--- src/rtl/mem_port_arbiter_pkg.sv ---
// Shared types for the fetch/LSU memory port arbiter.
// Arbiter FSM states, owner encoding and counter width.
package cpu_pkg;

  typedef enum logic [1:0] {
    IDLE,
    ISSUE,
    WAIT,
    RESP
  } arb_state_t;

  typedef enum logic {
    OWN_FETCH,
    OWN_LSU
  } owner_t;

  localparam int CNT_W = 3;

endpackage

--- src/rtl/mem_port_arbiter_if.sv ---
// Core-side and BRAM-side signals of the shared memory port.
// slave = arbiter view, master = core/memory environment view.
interface mem_port_arbiter_if #(
  parameter int AW = 16,
  parameter int DW = 32
);
  logic          if_req;
  logic [AW-1:0] if_addr;
  logic          if_gnt;
  logic          if_valid;
  logic [DW-1:0] if_rdata;
  logic          ls_req;
  logic          ls_we;
  logic [AW-1:0] ls_addr;
  logic [DW-1:0] ls_wdata;
  logic          ls_gnt;
  logic          ls_valid;
  logic [DW-1:0] ls_rdata;
  logic          mem_en;
  logic          mem_we;
  logic [AW-1:0] mem_addr;
  logic [DW-1:0] mem_wdata;
  logic [DW-1:0] mem_rdata;

  modport slave (
    input  if_req, if_addr,
    input  ls_req, ls_we, ls_addr, ls_wdata,
    input  mem_rdata,
    output if_gnt, if_valid, if_rdata,
    output ls_gnt, ls_valid, ls_rdata,
    output mem_en, mem_we, mem_addr, mem_wdata
  );

  modport master (
    output if_req, if_addr,
    output ls_req, ls_we, ls_addr, ls_wdata,
    output mem_rdata,
    input  if_gnt, if_valid, if_rdata,
    input  ls_gnt, ls_valid, ls_rdata,
    input  mem_en, mem_we, mem_addr, mem_wdata
  );
endinterface

--- src/rtl/mem_port_arbiter_rr.sv ---
// Two-input round-robin picker; bit0 = fetch, bit1 = LSU.
// On a tie the requester that did not own the port last wins.
module rr_arbiter2
  import cpu_pkg::*;
(
  input  logic [1:0] req_i,
  input  owner_t     last_i,
  output logic [1:0] gnt_o
);

  always_comb begin
    gnt_o = req_i;
    if (&req_i) begin
      gnt_o = (last_i == OWN_FETCH) ? 2'b10 : 2'b01;
    end
  end

endmodule

--- src/rtl/mem_port_arbiter.sv ---
// Shares one single-port BRAM between fetch and load/store.
// One transaction in flight; all outputs registered.
module mem_port_arbiter
  import cpu_pkg::*;
#(
  parameter int AWIDTH  = 16,
  parameter int WDWIDTH = 32,
  parameter int RD_LAT  = 1
) (
  input logic               clk,
  input logic               rst,
  mem_port_arbiter_if.slave bus
);

  arb_state_t         state_q, state_d;
  owner_t             owner_q, owner_d;
  logic [CNT_W-1:0]   cnt_q, cnt_d;
  logic               st_q, st_d;
  logic               if_gnt_q, if_gnt_d;
  logic               ls_gnt_q, ls_gnt_d;
  logic               if_val_q, if_val_d;
  logic               ls_val_q, ls_val_d;
  logic               en_q, en_d;
  logic               we_q, we_d;
  logic [AWIDTH-1:0]  addr_q, addr_d;
  logic [WDWIDTH-1:0] wdata_q, wdata_d;
  logic [WDWIDTH-1:0] if_rd_q, if_rd_d;
  logic [WDWIDTH-1:0] ls_rd_q, ls_rd_d;
  logic [1:0]         pick;

  rr_arbiter2 u_rr (
    .req_i  ({bus.ls_req, bus.if_req}),
    .last_i (owner_q),
    .gnt_o  (pick)
  );

  always_ff @(posedge clk) begin
    if (rst) begin
      state_q  <= IDLE;
      owner_q  <= OWN_FETCH;
      cnt_q    <= '0;
      st_q     <= 1'b0;
      if_gnt_q <= 1'b0;
      ls_gnt_q <= 1'b0;
      if_val_q <= 1'b0;
      ls_val_q <= 1'b0;
      en_q     <= 1'b0;
      we_q     <= 1'b0;
      addr_q   <= '0;
      wdata_q  <= '0;
      if_rd_q  <= '0;
      ls_rd_q  <= '0;
    end else begin
      state_q  <= state_d;
      owner_q  <= owner_d;
      cnt_q    <= cnt_d;
      st_q     <= st_d;
      if_gnt_q <= if_gnt_d;
      ls_gnt_q <= ls_gnt_d;
      if_val_q <= if_val_d;
      ls_val_q <= ls_val_d;
      en_q     <= en_d;
      we_q     <= we_d;
      addr_q   <= addr_d;
      wdata_q  <= wdata_d;
      if_rd_q  <= if_rd_d;
      ls_rd_q  <= ls_rd_d;
    end
  end

  always_comb begin
    state_d  = state_q;
    owner_d  = owner_q;
    cnt_d    = cnt_q;
    st_d     = st_q;
    if_gnt_d = 1'b0;
    ls_gnt_d = 1'b0;
    if_val_d = 1'b0;
    ls_val_d = 1'b0;
    en_d     = 1'b0;
    we_d     = 1'b0;
    addr_d   = addr_q;
    wdata_d  = wdata_q;
    if_rd_d  = if_rd_q;
    ls_rd_d  = ls_rd_q;
    unique case (state_q)
      IDLE, RESP: begin
        state_d = IDLE;
        // RESP arbitrates directly so back-to-back requests skip IDLE
        if (|pick) begin
          state_d  = ISSUE;
          owner_d  = pick[1] ? OWN_LSU : OWN_FETCH;
          if_gnt_d = pick[0];
          ls_gnt_d = pick[1];
          en_d     = 1'b1;
          we_d     = pick[1] & bus.ls_we;
          st_d     = pick[1] & bus.ls_we;
          addr_d   = pick[1] ? bus.ls_addr : bus.if_addr;
          if (pick[1]) begin
            wdata_d = bus.ls_wdata;
          end
        end
      end
      ISSUE: begin
        if (st_q) begin
          state_d  = RESP;
          ls_val_d = 1'b1;
        end else begin
          state_d = WAIT;
          cnt_d   = CNT_W'(1);
        end
      end
      WAIT: begin
        if (cnt_q == CNT_W'(RD_LAT)) begin
          state_d = RESP;
          if (owner_q == OWN_LSU) begin
            ls_rd_d  = bus.mem_rdata;
            ls_val_d = 1'b1;
          end else begin
            if_rd_d  = bus.mem_rdata;
            if_val_d = 1'b1;
          end
        end else begin
          cnt_d = cnt_q + CNT_W'(1);
        end
      end
    endcase
  end

  assign bus.if_gnt    = if_gnt_q;
  assign bus.if_valid  = if_val_q;
  assign bus.if_rdata  = if_rd_q;
  assign bus.ls_gnt    = ls_gnt_q;
  assign bus.ls_valid  = ls_val_q;
  assign bus.ls_rdata  = ls_rd_q;
  assign bus.mem_en    = en_q;
  assign bus.mem_we    = we_q;
  assign bus.mem_addr  = addr_q;
  assign bus.mem_wdata = wdata_q;

endmodule

--- src/flat_wrapper.sv ---
// flat-port wrapper written by rule: the top's interface ports become plain ports
module mem_port_arbiter_flat import cpu_pkg::*;
#(
  parameter int AWIDTH  = 16,
  parameter int WDWIDTH = 32,
  parameter int RD_LAT  = 1
)
  (clk, rst, bus_if_req, bus_if_addr, bus_ls_req, bus_ls_we, bus_ls_addr, bus_ls_wdata, bus_mem_rdata, bus_if_gnt, bus_if_valid, bus_if_rdata, bus_ls_gnt, bus_ls_valid, bus_ls_rdata, bus_mem_en, bus_mem_we, bus_mem_addr, bus_mem_wdata);
  mem_port_arbiter_if bus_i ();
  input logic clk;
  input logic rst;
  input wire logic [$bits(bus_i.if_req)-1:0] bus_if_req;
  input wire logic [$bits(bus_i.if_addr)-1:0] bus_if_addr;
  input wire logic [$bits(bus_i.ls_req)-1:0] bus_ls_req;
  input wire logic [$bits(bus_i.ls_we)-1:0] bus_ls_we;
  input wire logic [$bits(bus_i.ls_addr)-1:0] bus_ls_addr;
  input wire logic [$bits(bus_i.ls_wdata)-1:0] bus_ls_wdata;
  input wire logic [$bits(bus_i.mem_rdata)-1:0] bus_mem_rdata;
  output wire logic [$bits(bus_i.if_gnt)-1:0] bus_if_gnt;
  output wire logic [$bits(bus_i.if_valid)-1:0] bus_if_valid;
  output wire logic [$bits(bus_i.if_rdata)-1:0] bus_if_rdata;
  output wire logic [$bits(bus_i.ls_gnt)-1:0] bus_ls_gnt;
  output wire logic [$bits(bus_i.ls_valid)-1:0] bus_ls_valid;
  output wire logic [$bits(bus_i.ls_rdata)-1:0] bus_ls_rdata;
  output wire logic [$bits(bus_i.mem_en)-1:0] bus_mem_en;
  output wire logic [$bits(bus_i.mem_we)-1:0] bus_mem_we;
  output wire logic [$bits(bus_i.mem_addr)-1:0] bus_mem_addr;
  output wire logic [$bits(bus_i.mem_wdata)-1:0] bus_mem_wdata;
  assign bus_i.if_req = bus_if_req;
  assign bus_i.if_addr = bus_if_addr;
  assign bus_i.ls_req = bus_ls_req;
  assign bus_i.ls_we = bus_ls_we;
  assign bus_i.ls_addr = bus_ls_addr;
  assign bus_i.ls_wdata = bus_ls_wdata;
  assign bus_i.mem_rdata = bus_mem_rdata;
  assign bus_if_gnt = bus_i.if_gnt;
  assign bus_if_valid = bus_i.if_valid;
  assign bus_if_rdata = bus_i.if_rdata;
  assign bus_ls_gnt = bus_i.ls_gnt;
  assign bus_ls_valid = bus_i.ls_valid;
  assign bus_ls_rdata = bus_i.ls_rdata;
  assign bus_mem_en = bus_i.mem_en;
  assign bus_mem_we = bus_i.mem_we;
  assign bus_mem_addr = bus_i.mem_addr;
  assign bus_mem_wdata = bus_i.mem_wdata;
  mem_port_arbiter #(.AWIDTH(AWIDTH), .WDWIDTH(WDWIDTH), .RD_LAT(RD_LAT)) u_core (.clk(clk), .rst(rst), .bus(bus_i));
endmodule
--- config.mk ---
export PLATFORM = ihp-sg13g2
export DESIGN_NAME = mem_port_arbiter_flat
export DESIGN_NICKNAME = d
export VERILOG_FILES = /design/src/rtl/mem_port_arbiter_pkg.sv /design/src/rtl/mem_port_arbiter_if.sv /design/src/rtl/mem_port_arbiter_rr.sv /design/src/rtl/mem_port_arbiter.sv /design/src/flat_wrapper.sv
export SDC_FILE = /design/constraint.sdc
export NUM_CORES = 1
export LEC_CHECK = 0
export ABC_AREA = 1
export BUFFER_PORTS_ARGS = -buffer_cell sg13g2_buf_1
export CAP_MARGIN = 10
export CORE_MARGIN = 24
export CORE_UTILIZATION = 55
export DETAILED_ROUTE_END_ITERATION = 10
export PLACE_DENSITY_LB_ADDON = 0.2
export SLEW_MARGIN = 20
export SYNTH_ARGS = -nofsm -noshare
export SYNTH_HDL_FRONTEND = slang
export SYNTH_HIERARCHICAL = 1
export SYNTH_SLANG_ARGS = --single-unit
--- constraint.sdc ---
create_clock -name clk -period 2.25 [get_ports clk]
set_input_delay 0.225 -clock clk [delete_from_list [all_inputs] [get_ports clk]]
set_output_delay 0.225 -clock clk [all_outputs]
set_load 0.05 [all_outputs]
==> run_results.csv, run 1 <==
group,metric,value,unit
grt,grt_max_degree,17,
timing,setup_viol,0,
final_layout,drive_gt1_share,13.1,%
logic_synthesis,synth_area_leaders,"dfrbpq_1 58%, nor3_2 9.3%, nor2_1 8.6%",
timing,slew_violations,0,
place,port_buffers,218,
worst_setup_path,critPathLaunchType,"flip-flop",
floorplan,initial_utilization,57.6,%
logic_synthesis,ys_ff_latch,125,
worst_setup_path,reg2reg_slack,0.84,ns
grt,grt_usage,9.56,%
worst_hold_path,worst_hold_path.num_cells,3,
floorplan,die_h,186,um
worst_hold_path,hp-class,"in2reg",
clock_tree,h-tree-depth,5,
logic_synthesis,synth_area,10500,um^2
floorplan,die_area,34800,um^2
clock_tree,postCtsSetupBuffers,0,
worst_setup_path,critPathCaptureType,"flip-flop",
drt,metal4RoutedLength,801,um
grt,antenna_found_initial,0,
final_layout,diodes,0,
drt,route.detailed.drc,0,
floorplan,rows,35,
drt,postRouteAntennaNets,0,
grt,grt_pass1_vias,5353,
timing,worst_slew_pin_slew,0.432,ns
logic_synthesis,synth_largest_area_cell,"dfrbpq_1",
logic_synthesis,synthCells,580,
timing,slew_headroom,82.8,%
worst_setup_path,critPathMaxFanout,8,
place,place_congestion,0.603,
timing,post-route-period-util,62.6,%
logic_synthesis,seq_area_frac_synth,58.1,%
drt,routed_wl,25.1,mm
timing,period_minus_slack,1.41,ns
drt,metal3_length,10.5,mm
power_and_ir_drop,p_leak,0.340,uW
final_layout,final_core_util,77.6,%
status,violations,"fanout limit",
logic_synthesis,synthTopCellsByCount,"125 x dfrbpq_1, 125 x nor2_1, 60 x nor3_2",
clock_tree,cts_made_buffers,49,
power_and_ir_drop,total_power,7200,uW
power_and_ir_drop,p_int,5090,uW
worst_setup_path,crit_type,"reg2reg",
power_and_ir_drop,pwr-share-seq,52.0,%
drt,vias_per_cell,5.03,
timing,fanout_violations,1,
place,hpwl,20.1,mm
logic_synthesis,ys.flop_type,"dfrbpq_1",
drt,drtPass1Iterations,5,
power_and_ir_drop,switching_share,29.3,%
floorplan,core,18300,um^2
power_and_ir_drop,power.switching,2100,uW
grt,grt_pass1_wl,37.1,mm
clock_tree,root_buffer,"buf_4",
worst_hold_path,worstHoldEndpoint,"u_core/bus.if_rdata[0]",
worst_setup_path,ff2ff_path_depth,8,
clock_tree,cts_max_path_buffers,3,
run,drv_cap,0,
logic_synthesis,synthDominantCellAreaShare,58.1,%
worst_setup_path,crit_arrival,1.69,ns
timing,fin_skew,0.00978,ns
drt,wire_per_inst,24.8,um
logic_synthesis,ys_warn_count,5,
timing,rsz0062_at_grt,"no",
power_and_ir_drop,p_per_area,507,nW/um^2
drt,first_iter_violations,226,
worst_setup_path,r2r_start,"u_core/cnt_q[0]",
clock_tree,clk_pin_slew,0.04,ns
clock_tree,ctsResizeCount,0,
clock_tree,cts_tree,"done",
worst_setup_path,cp.required,2.53,ns
floorplan,io-pin-count,219,
worst_hold_path,worstHoldStart,"bus_mem_rdata[0]",
floorplan,die_x,186,um
grt,overflow,0,
floorplan,n_tap_cell,0,
logic_synthesis,synth.distinct_cells,24,
final_layout,areaGrowthSynthToFinish,34.6,%
power_and_ir_drop,ir_worst_vdd,6.04,mV
clock_tree,clock_latency,0.42,ns
final_layout,fin_nets,1111,
logic_synthesis,syn_area_per_cell,18.2,um^2
drt,wl_metal2,13.8,mm
drt,route.vias.total,5085,
power_and_ir_drop,p_clk_share,23.5,%
timing,fmax,0.710,GHz
clock_tree,clkSinkCount,125,
timing,tns,0,ns
worst_setup_path,r2r-end,"u_core/bus.ls_rdata[10]",
timing,hold_viol,0,
clock_tree,cts_hold_buffers,16,
power_and_ir_drop,combPwrFrac,24.4,%
status,status,"finished, violations left",
==> layer usage <==
metal,share of wire [%],GRT usage (%),vias up
Metal4,3.2,0.417,0
Metal3,42,14.2,124
Metal2,55,24.9,2256
Metal1,-,-,2705
Metal5,0,0,-
==> sequential cells by signal, summed over array words and instances (netlist names) <==
| signal | count |
|---|---|
| u_core/bus.ls_gnt | 1 |
| u_core/bus.if_valid | 1 |
| u_core/st_q | 1 |
| u_core/bus.mem_en | 1 |
| u_core/bus.if_gnt | 1 |
| u_core/bus.if_rdata | 32 |
| u_core/bus.mem_we | 1 |
| u_core/bus.mem_addr | 16 |
| u_core/bus.ls_valid | 1 |
| u_core/bus.ls_rdata | 32 |
| u_core/state_q | 2 |
| u_core/cnt_q | 3 |
| u_core/owner_q | 1 |
| u_core/bus.mem_wdata | 32 |
==> cell type report <==
| type | count | area, um^2 |
|---|---|---|
| inverters | 45 | 259 |
| flip-flops and latches | 125 | 6120 |
| repair buffers | 294 | 2340 |
| multi-input cells | 370 | 3690 |
| fillers | 773 | 4100 |
| clock inverters | 3 | 16.3 |
| tie cells | 125 | 907 |
| clock buffers | 49 | 856 |
==> layout by cell type, fill, tap and decap left out, drive strengths merged, types with 9 or more instances in the layout <==
cell         netlist  layout
a21oi             53      53
buf               39     320
dfrbpq           125     125
dlygate4sd3        0      23
inv               45      48
mux2              16      16
nand2             48      48
nand3              9       9
nor2             138     138
nor3              66      66
o21ai             33      33
tiehi              1     125
==> logic make-up after synthesis <==
kind of cell,Yosys count,synth area share (%)
AND/OR/NAND/NOR,266,24.5
multiplexers,16,2.75
other,1,0.0688
buffers and inverters,84,6.90
flip-flops,125,58.1
AO/OA/AOI/OAI,86,7.45
XOR/XNOR,2,0.275
==> power by group through the flow <==
stage	registers (uW)	clock network, uW	logic, uW
global placement	3760	0	1690
detailed placement	3780	0	1730
global route	3780	1840	1900
floorplan	4390	0	660
CTS	3750	1710	1750
finish	3740	1690	1760
==> worst max-delay path, stage by stage, from the launching register on <==
cell and delay, ns:
dfrbpq_1 0.24, inv_2 0.05, nor3_2 0.13, nand2_2 0.10
nor2_2 0.11, buf_1 0.20, buf_1 0.28, nor2_2 0.08
nor3_2 0.08
==> worst max-delay path by stage <==
stage                 startpoint                        to  slack [ns]  depth (start not counted)
2_1_floorplan     u_core/owner_q   u_core/bus.mem_addr[10]        1.22                          6
3_3_place_gp   u_core/state_q[1]    u_core/bus.if_rdata[4]        0.92                          6
3_5_place_dp          bus_ls_req  u_core/bus.mem_wdata[17]        0.84                          9
4_1_cts           u_core/owner_q  u_core/bus.mem_wdata[17]        0.86                          7
5_1_grt           u_core/owner_q  u_core/bus.mem_wdata[17]        0.73                          7
6_report         u_core/cnt_q[0]   u_core/bus.ls_rdata[10]        0.84                          8
==> per-stage QoR <==
stage          instances  hold WS, ns  area (um^2)  worst slack (ns)
3_5_place_dp         936        0.276        12900             0.835
2_1_floorplan        704        0.282        11400              1.22
4_1_cts             1004     0.000727        14100             0.864
6_report            1011       0.0154        14200             0.841
3_3_place_gp         936        0.274        12900             0.925
5_1_grt             1011     0.000135        14200             0.731
No activity file was read; power rests on OpenSTA's default activity.
==> run 2, diff against run 1 <==
--- a/config.mk
+++ b/config.mk
@@ -5,11 +5,11 @@
 export SDC_FILE = /design/constraint.sdc
 export NUM_CORES = 1
 export LEC_CHECK = 0
-export ABC_AREA = 1
+export ABC_AREA = 0
 export BUFFER_PORTS_ARGS = -buffer_cell sg13g2_buf_1
 export CAP_MARGIN = 10
 export CORE_MARGIN = 24
-export CORE_UTILIZATION = 55
+export CORE_UTILIZATION = 47
 export DETAILED_ROUTE_END_ITERATION = 10
 export PLACE_DENSITY_LB_ADDON = 0.2
 export SLEW_MARGIN = 20
==> constraint.sdc (replaced) <==
create_clock -name clk -period 1.2 [get_ports clk]
set_input_delay 0.12 -clock clk [delete_from_list [all_inputs] [get_ports clk]]
set_output_delay 0.12 -clock clk [all_outputs]
set_load 0.05 [all_outputs]
==> run_results.csv, run 2 <==
group,metric,value,unit
final_layout,nFillCells,1057,
timing,fanout_violations,1,
drt,wl_metal2,14.6,mm
grt,grt_pass1_wl,40.4,mm
logic_synthesis,synth_area,11200,um^2
worst_setup_path,critPathCaptureType,"flip-flop",
logic_synthesis,ys.flop_type,"dfrbpq_1",
logic_synthesis,seq_area_frac_synth,54.7,%
logic_synthesis,synth.distinct_cells,30,
clock_tree,clk_pin_slew,0.02,ns
logic_synthesis,ys_ff_latch,125,
final_layout,areaGrowthSynthToFinish,42.0,%
drt,route.vias.total,4986,
final_layout,drive_gt1_share,8.89,%
clock_tree,root_buffer,"buf_8",
grt,grt_usage,8.71,%
timing,fmax,0.884,GHz
power_and_ir_drop,ir_worst_vdd,17.5,mV
clock_tree,clkSinkCount,125,
final_layout,design_area,15900,um^2
logic_synthesis,ys_warn_count,5,
timing,fin_skew,0.00598,ns
drt,drtPass1Iterations,4,
timing,worst_slew_pin_slew,0.276,ns
power_and_ir_drop,p_leak,0.591,uW
floorplan,n_tap_cell,0,
clock_tree,clock_latency,0.37,ns
floorplan,rows,40,
drt,metal4RoutedLength,312,um
worst_setup_path,cp.required,1.45,ns
place,hpwl,21.1,mm
place,place_area,13900,um^2
logic_synthesis,synthCells,523,
floorplan,die_area,40900,um^2
drt,route.detailed.drc,0,
worst_setup_path,crit_type,"reg2reg",
worst_setup_path,critPathLaunchType,"flip-flop",
clock_tree,cts_max_path_buffers,3,
floorplan,initial_utilization,48.0,%
place,place_ws,0.0224,ns
floorplan,die_x,202,um
drt,wire_per_inst,27.3,um
status,status,"finished, violations left",
floorplan,core,23300,um^2
status,violations,"fanout limit",
clock_tree,cts_tree,"done",
timing,finalWorstSetupSlack,0.0687,ns
drt,vias_per_cell,5.09,
timing,slew_violations,0,
final_layout,final_cell_mix,"264 x buf_1, 162 x nor2b_1, 125 x dfrbpq_1, 125 x tiehi, 112 x mux2_1",
logic_synthesis,synth_area_leaders,"dfrbpq_1 55%, mux2_1 18%, nor2b_1 13%",
timing,hold_ws,0.0185,ns
worst_setup_path,critPathMaxFanout,8,
worst_hold_path,hp-class,"in2reg",
logic_synthesis,synth_largest_area_cell,"dfrbpq_1",
timing,post-route-period-util,94.3,%
logic_synthesis,syn_area_per_cell,21.4,um^2
drt,routed_wl,26.7,mm
final_layout,final_core_util,68.2,%
drt,postRouteAntennaNets,0,
timing,slew_headroom,89.0,%
final_layout,fin_nets,1079,
clock_tree,cts_made_buffers,49,
logic_synthesis,synthDominantCellAreaShare,54.7,%
power_and_ir_drop,p_per_area,987,nW/um^2
timing,hold_viol,0,
drt,metal3_length,11.8,mm
timing,period_minus_slack,1.13,ns
logic_synthesis,synth_most_common_cell,"nor2b_1",
floorplan,io-pin-count,219,
final_layout,layout_commonest_cell,"buf_1",
worst_setup_path,crit_arrival,1.38,ns
grt,antenna_found_initial,0,
floorplan,die_h,202,um
drt,first_iter_violations,221,
clock_tree,h-tree-depth,5,
place,place_congestion,0.610,
run,drv_cap,0,
place,port_buffers,218,
final_layout,diodes,0,
grt,overflow,0,
grt,grt_pass1_vias,5491,
timing,setup_viol,0,
grt,grt_max_degree,17,
logic_synthesis,synthTopCellsByCount,"162 x nor2b_1, 125 x dfrbpq_1, 112 x mux2_1",
## run 2: cell types whose count changed in the layout (fill, tap and decap cells not counted), moves of 41 or more
cell,delta
nor3_2,-60
nor2_1,-123
nand2_1,-41
a21oi_1,-48
mux2_1,+96
nor2b_1,+160
## run 2: worst max-delay path: stages (launching register included)
cell and delay, ns:
dfrbpq_1 0.27, xnor2_1 0.20, buf_1 0.12, buf_1 0.14, and4_1 0.19, a21o_1 0.08
## run 2: final timing paths
check                                        startpoint                      end  slack, ns  cells past startpoint
worst max-delay path                  u_core/state_q[0]   u_core/bus.mem_addr[9]       0.07                      5
worst min-delay path                    bus_ls_wdata[2]  u_core/bus.mem_wdata[2]       0.02                      3
worst min register to register  u_core/bus.mem_addr[11]  u_core/bus.mem_addr[11]       0.31                      1
worst max register to register        u_core/state_q[0]   u_core/bus.mem_addr[9]       0.07                      5
## run 2: repair_timing
action / CTS / global route
hold endpoints to repair: 26 / 1
setup buffers: 0 / 3
gates resized for setup: 0 / 2
endpoints found under the setup margin: 0 / 40
hold buffers: 25 / 1
## run 2: cell families after synthesis
kind of cell    share of synthesized area [%]
mux                                      18.2
other cells                            0.0649
xor+xnor                                0.130
simple gates                             17.7
buf+inv                                  5.98
compound gates                           3.27
flops                                    54.7
## run 2: cell type report
class	count	area (um^2)	share of cell area (%)
sequential	125	6120	38.5
clock inverter	3	16.3	0.103
clock buffer	49	1500	9.47
timing repair buffer	323	2920	18.3
inverter	5	27.2	0.171
tie	125	907	5.71
multi-input combinational	349	4400	27.7
## run 2: per-stage QoR
stage | setup TNS [ns] | std cells | total power [uW]
global placement | 0 | 898 | 10000
global route | -0.0261 | 979 | 16200
CTS | 0 | 975 | 15700
floorplan | 0 | 647 | 9450
detailed placement | 0 | 898 | 10100
finish | 0 | 979 | 15700
## run 2: power breakdown
group | switching [uW] | internal [uW]
registers | 258 | 6580
clock network | 1570 | 3950
logic | 1950 | 1370
total | 3780 | 11900
## run 2: per-layer routing
| layer | part of all wire [%] | global-route usage [%] | up-vias |
|---|---|---|---|
| Metal4 | 1.2 | 0 | 0 |
| Metal2 | 55 | 22.1 | 2275 |
| Metal3 | 44 | 13.7 | 68 |
| Metal5 | 0 | 0 | - |
| Metal1 | - | - | 2643 |
==> run 3, diff against run 2 <==
--- a/config.mk
+++ b/config.mk
@@ -8,7 +8,6 @@
 export ABC_AREA = 0
 export BUFFER_PORTS_ARGS = -buffer_cell sg13g2_buf_1
 export CAP_MARGIN = 10
-export CORE_MARGIN = 24
 export CORE_UTILIZATION = 47
 export DETAILED_ROUTE_END_ITERATION = 10
 export PLACE_DENSITY_LB_ADDON = 0.2
==> run_results.csv, run 3 (synthesis results as in run 2) <==
group,metric,value,unit
status,status,"finished, violations left",
status,violations,"fanout limit",
clock_tree,cts_max_path_buffers,3,
place,hpwl,18.8,mm
worst_hold_path,worstHoldStart,"bus_ls_wdata[5]",
grt,overflow,0,
power_and_ir_drop,ir_worst_vdd,9.71,mV
timing,worst_slew_pin_slew,0.263,ns
floorplan,io-pin-count,219,
final_layout,diodes,0,
timing,slew_violations,0,
drt,route.detailed.drc,0,
worst_hold_path,hp-class,"in2reg",
drt,route.vias.total,4776,
clock_tree,clk_pin_slew,0.02,ns
place,place_ws,0.0167,ns
worst_setup_path,critPathMaxFanout,8,
grt,grt_max_degree,17,
power_and_ir_drop,p_leak,0.591,uW
floorplan,core,23200,um^2
floorplan,rows,40,
final_layout,areaGrowthSynthToFinish,39.4,%
worst_setup_path,r2r_start,"u_core/state_q[0]",
floorplan,die_x,189,um
drt,routed_wl,23.9,mm
worst_setup_path,cp.required,1.44,ns
drt,first_iter_violations,204,
grt,antenna_found_initial,0,
final_layout,final_cell_mix,"258 x buf_1, 162 x nor2b_1, 125 x dfrbpq_1, 125 x tiehi, 112 x mux2_1",
final_layout,drive_gt1_share,8.91,%
floorplan,die_area,35800,um^2
grt,grt_usage,8.98,%
timing,setup_viol,0,
drt,vias_per_cell,4.95,
timing,fanout_violations,1,
grt,grt_pass1_vias,5270,
drt,drtPass1Iterations,4,
worst_setup_path,reg2reg_slack,0.07,ns
run,drv_cap,0,
place,port_buffers,218,
final_layout,fin_nets,1065,
worst_setup_path,ff2ff_path_depth,5,
worst_setup_path,critPathCaptureType,"flip-flop",
timing,post-route-period-util,94.4,%
clock_tree,clkSinkCount,125,
clock_tree,root_buffer,"buf_8",
timing,fin_skew,0.00368,ns
worst_setup_path,crit_type,"reg2reg",
timing,rsz0062_at_grt,"yes",
timing,period_minus_slack,1.13,ns
final_layout,final_core_util,67.2,%
clock_tree,cts_made_buffers,49,
final_layout,layout_commonest_cell,"buf_1",
timing,fmax,0.882,GHz
drt,postRouteAntennaNets,0,
floorplan,die_h,189,um
power_and_ir_drop,p_per_area,992,nW/um^2
worst_hold_path,worstHoldEndpoint,"u_core/bus.mem_wdata[5]",
floorplan,n_tap_cell,0,
worst_hold_path,worst_hold_path.num_cells,3,
worst_setup_path,critPathLaunchType,"flip-flop",
worst_setup_path,crit_arrival,1.38,ns
worst_setup_path,r2r-end,"u_core/bus.if_rdata[20]",
timing,finalWorstSetupSlack,0.0668,ns
clock_tree,cts_tree,"done",
floorplan,initial_utilization,48.2,%
timing,slew_headroom,89.5,%
timing,hold_viol,0,
place,place_congestion,0.580,
clock_tree,clock_latency,0.36,ns
clock_tree,h-tree-depth,5,
drt,wire_per_inst,24.7,um
grt,grt_pass1_wl,36.7,mm
run 3: cell types whose count changed in the layout (fill, tap and decap cells not counted), sizes merged:
cell,delta
dlygate4sd3,-8
buf,-6
run 3: power by group:
part	total [uW]	internal (uW)	switching (uW)
logic	3180	1280	1910
clock network	5480	3950	1530
registers	6810	6580	229
run 3: area by class of cell:
class	count	area, um^2
Clock buffer	49	1500
Sequential cell	125	6120
Inverter	5	27.2
Fill cell	1119	7630
Clock inverter	3	16.3
Tie cell	125	907
Multi-Input combinational cell	349	4390
Timing Repair Buffer	309	2630
run 3: layer usage:
metal   global-route usage (%)  up-vias  routed length (um)
Metal1                       -     2621                   -
Metal2                    23.0     2100               13400
Metal3                    13.8       55               10200
Metal4                   0.187        0                 315
Metal5                       0        -                   0
run 3: critical path, stage by stage, from the launching register on:
cell and delay [ns]:
dfrbpq_1 0.20, nand2b_2 0.13, nor4_2 0.18, buf_4 0.19
buf_2 0.14, mux2_1 0.17
run 3: how the worst max path moves through the flow:
| stage | start | to | cells after the start |
|---|---|---|---|
| final | u_core/state_q[0] | u_core/bus.if_rdata[20] | 5 |
| after global routing | u_core/state_q[0] | u_core/bus.if_rdata[21] | 5 |
| after CTS | u_core/state_q[0] | u_core/bus.if_rdata[21] | 5 |
| after detailed placement | rst | u_core/bus.mem_wdata[6] | 7 |
| after global placement | u_core/state_q[0] | u_core/bus.if_rdata[20] | 5 |
| after floorplan | u_core/owner_q | u_core/bus.mem_addr[10] | 7 |
run 3: per-stage QoR:
stage	setup TNS, ns	hold WS (ns)	cells	instance area [um^2]	power (uW)
after global placement	0	0.292	892	13800	9930
after detailed placement	0	0.295	893	13800	10000
final	0	0.0237	965	15600	15500
after CTS	0	0.000192	961	15500	15600
after global routing	-0.181	0.000582	965	15600	16000
after floorplan	0	0.207	647	12100	9450
run 3: timing repair:
action,in CTS,in global routing
setup endpoints to repair,0,34
hold buffers,16,2
hold endpoints to repair,17,2
setup buffers,0,2
resized for setup,0,1
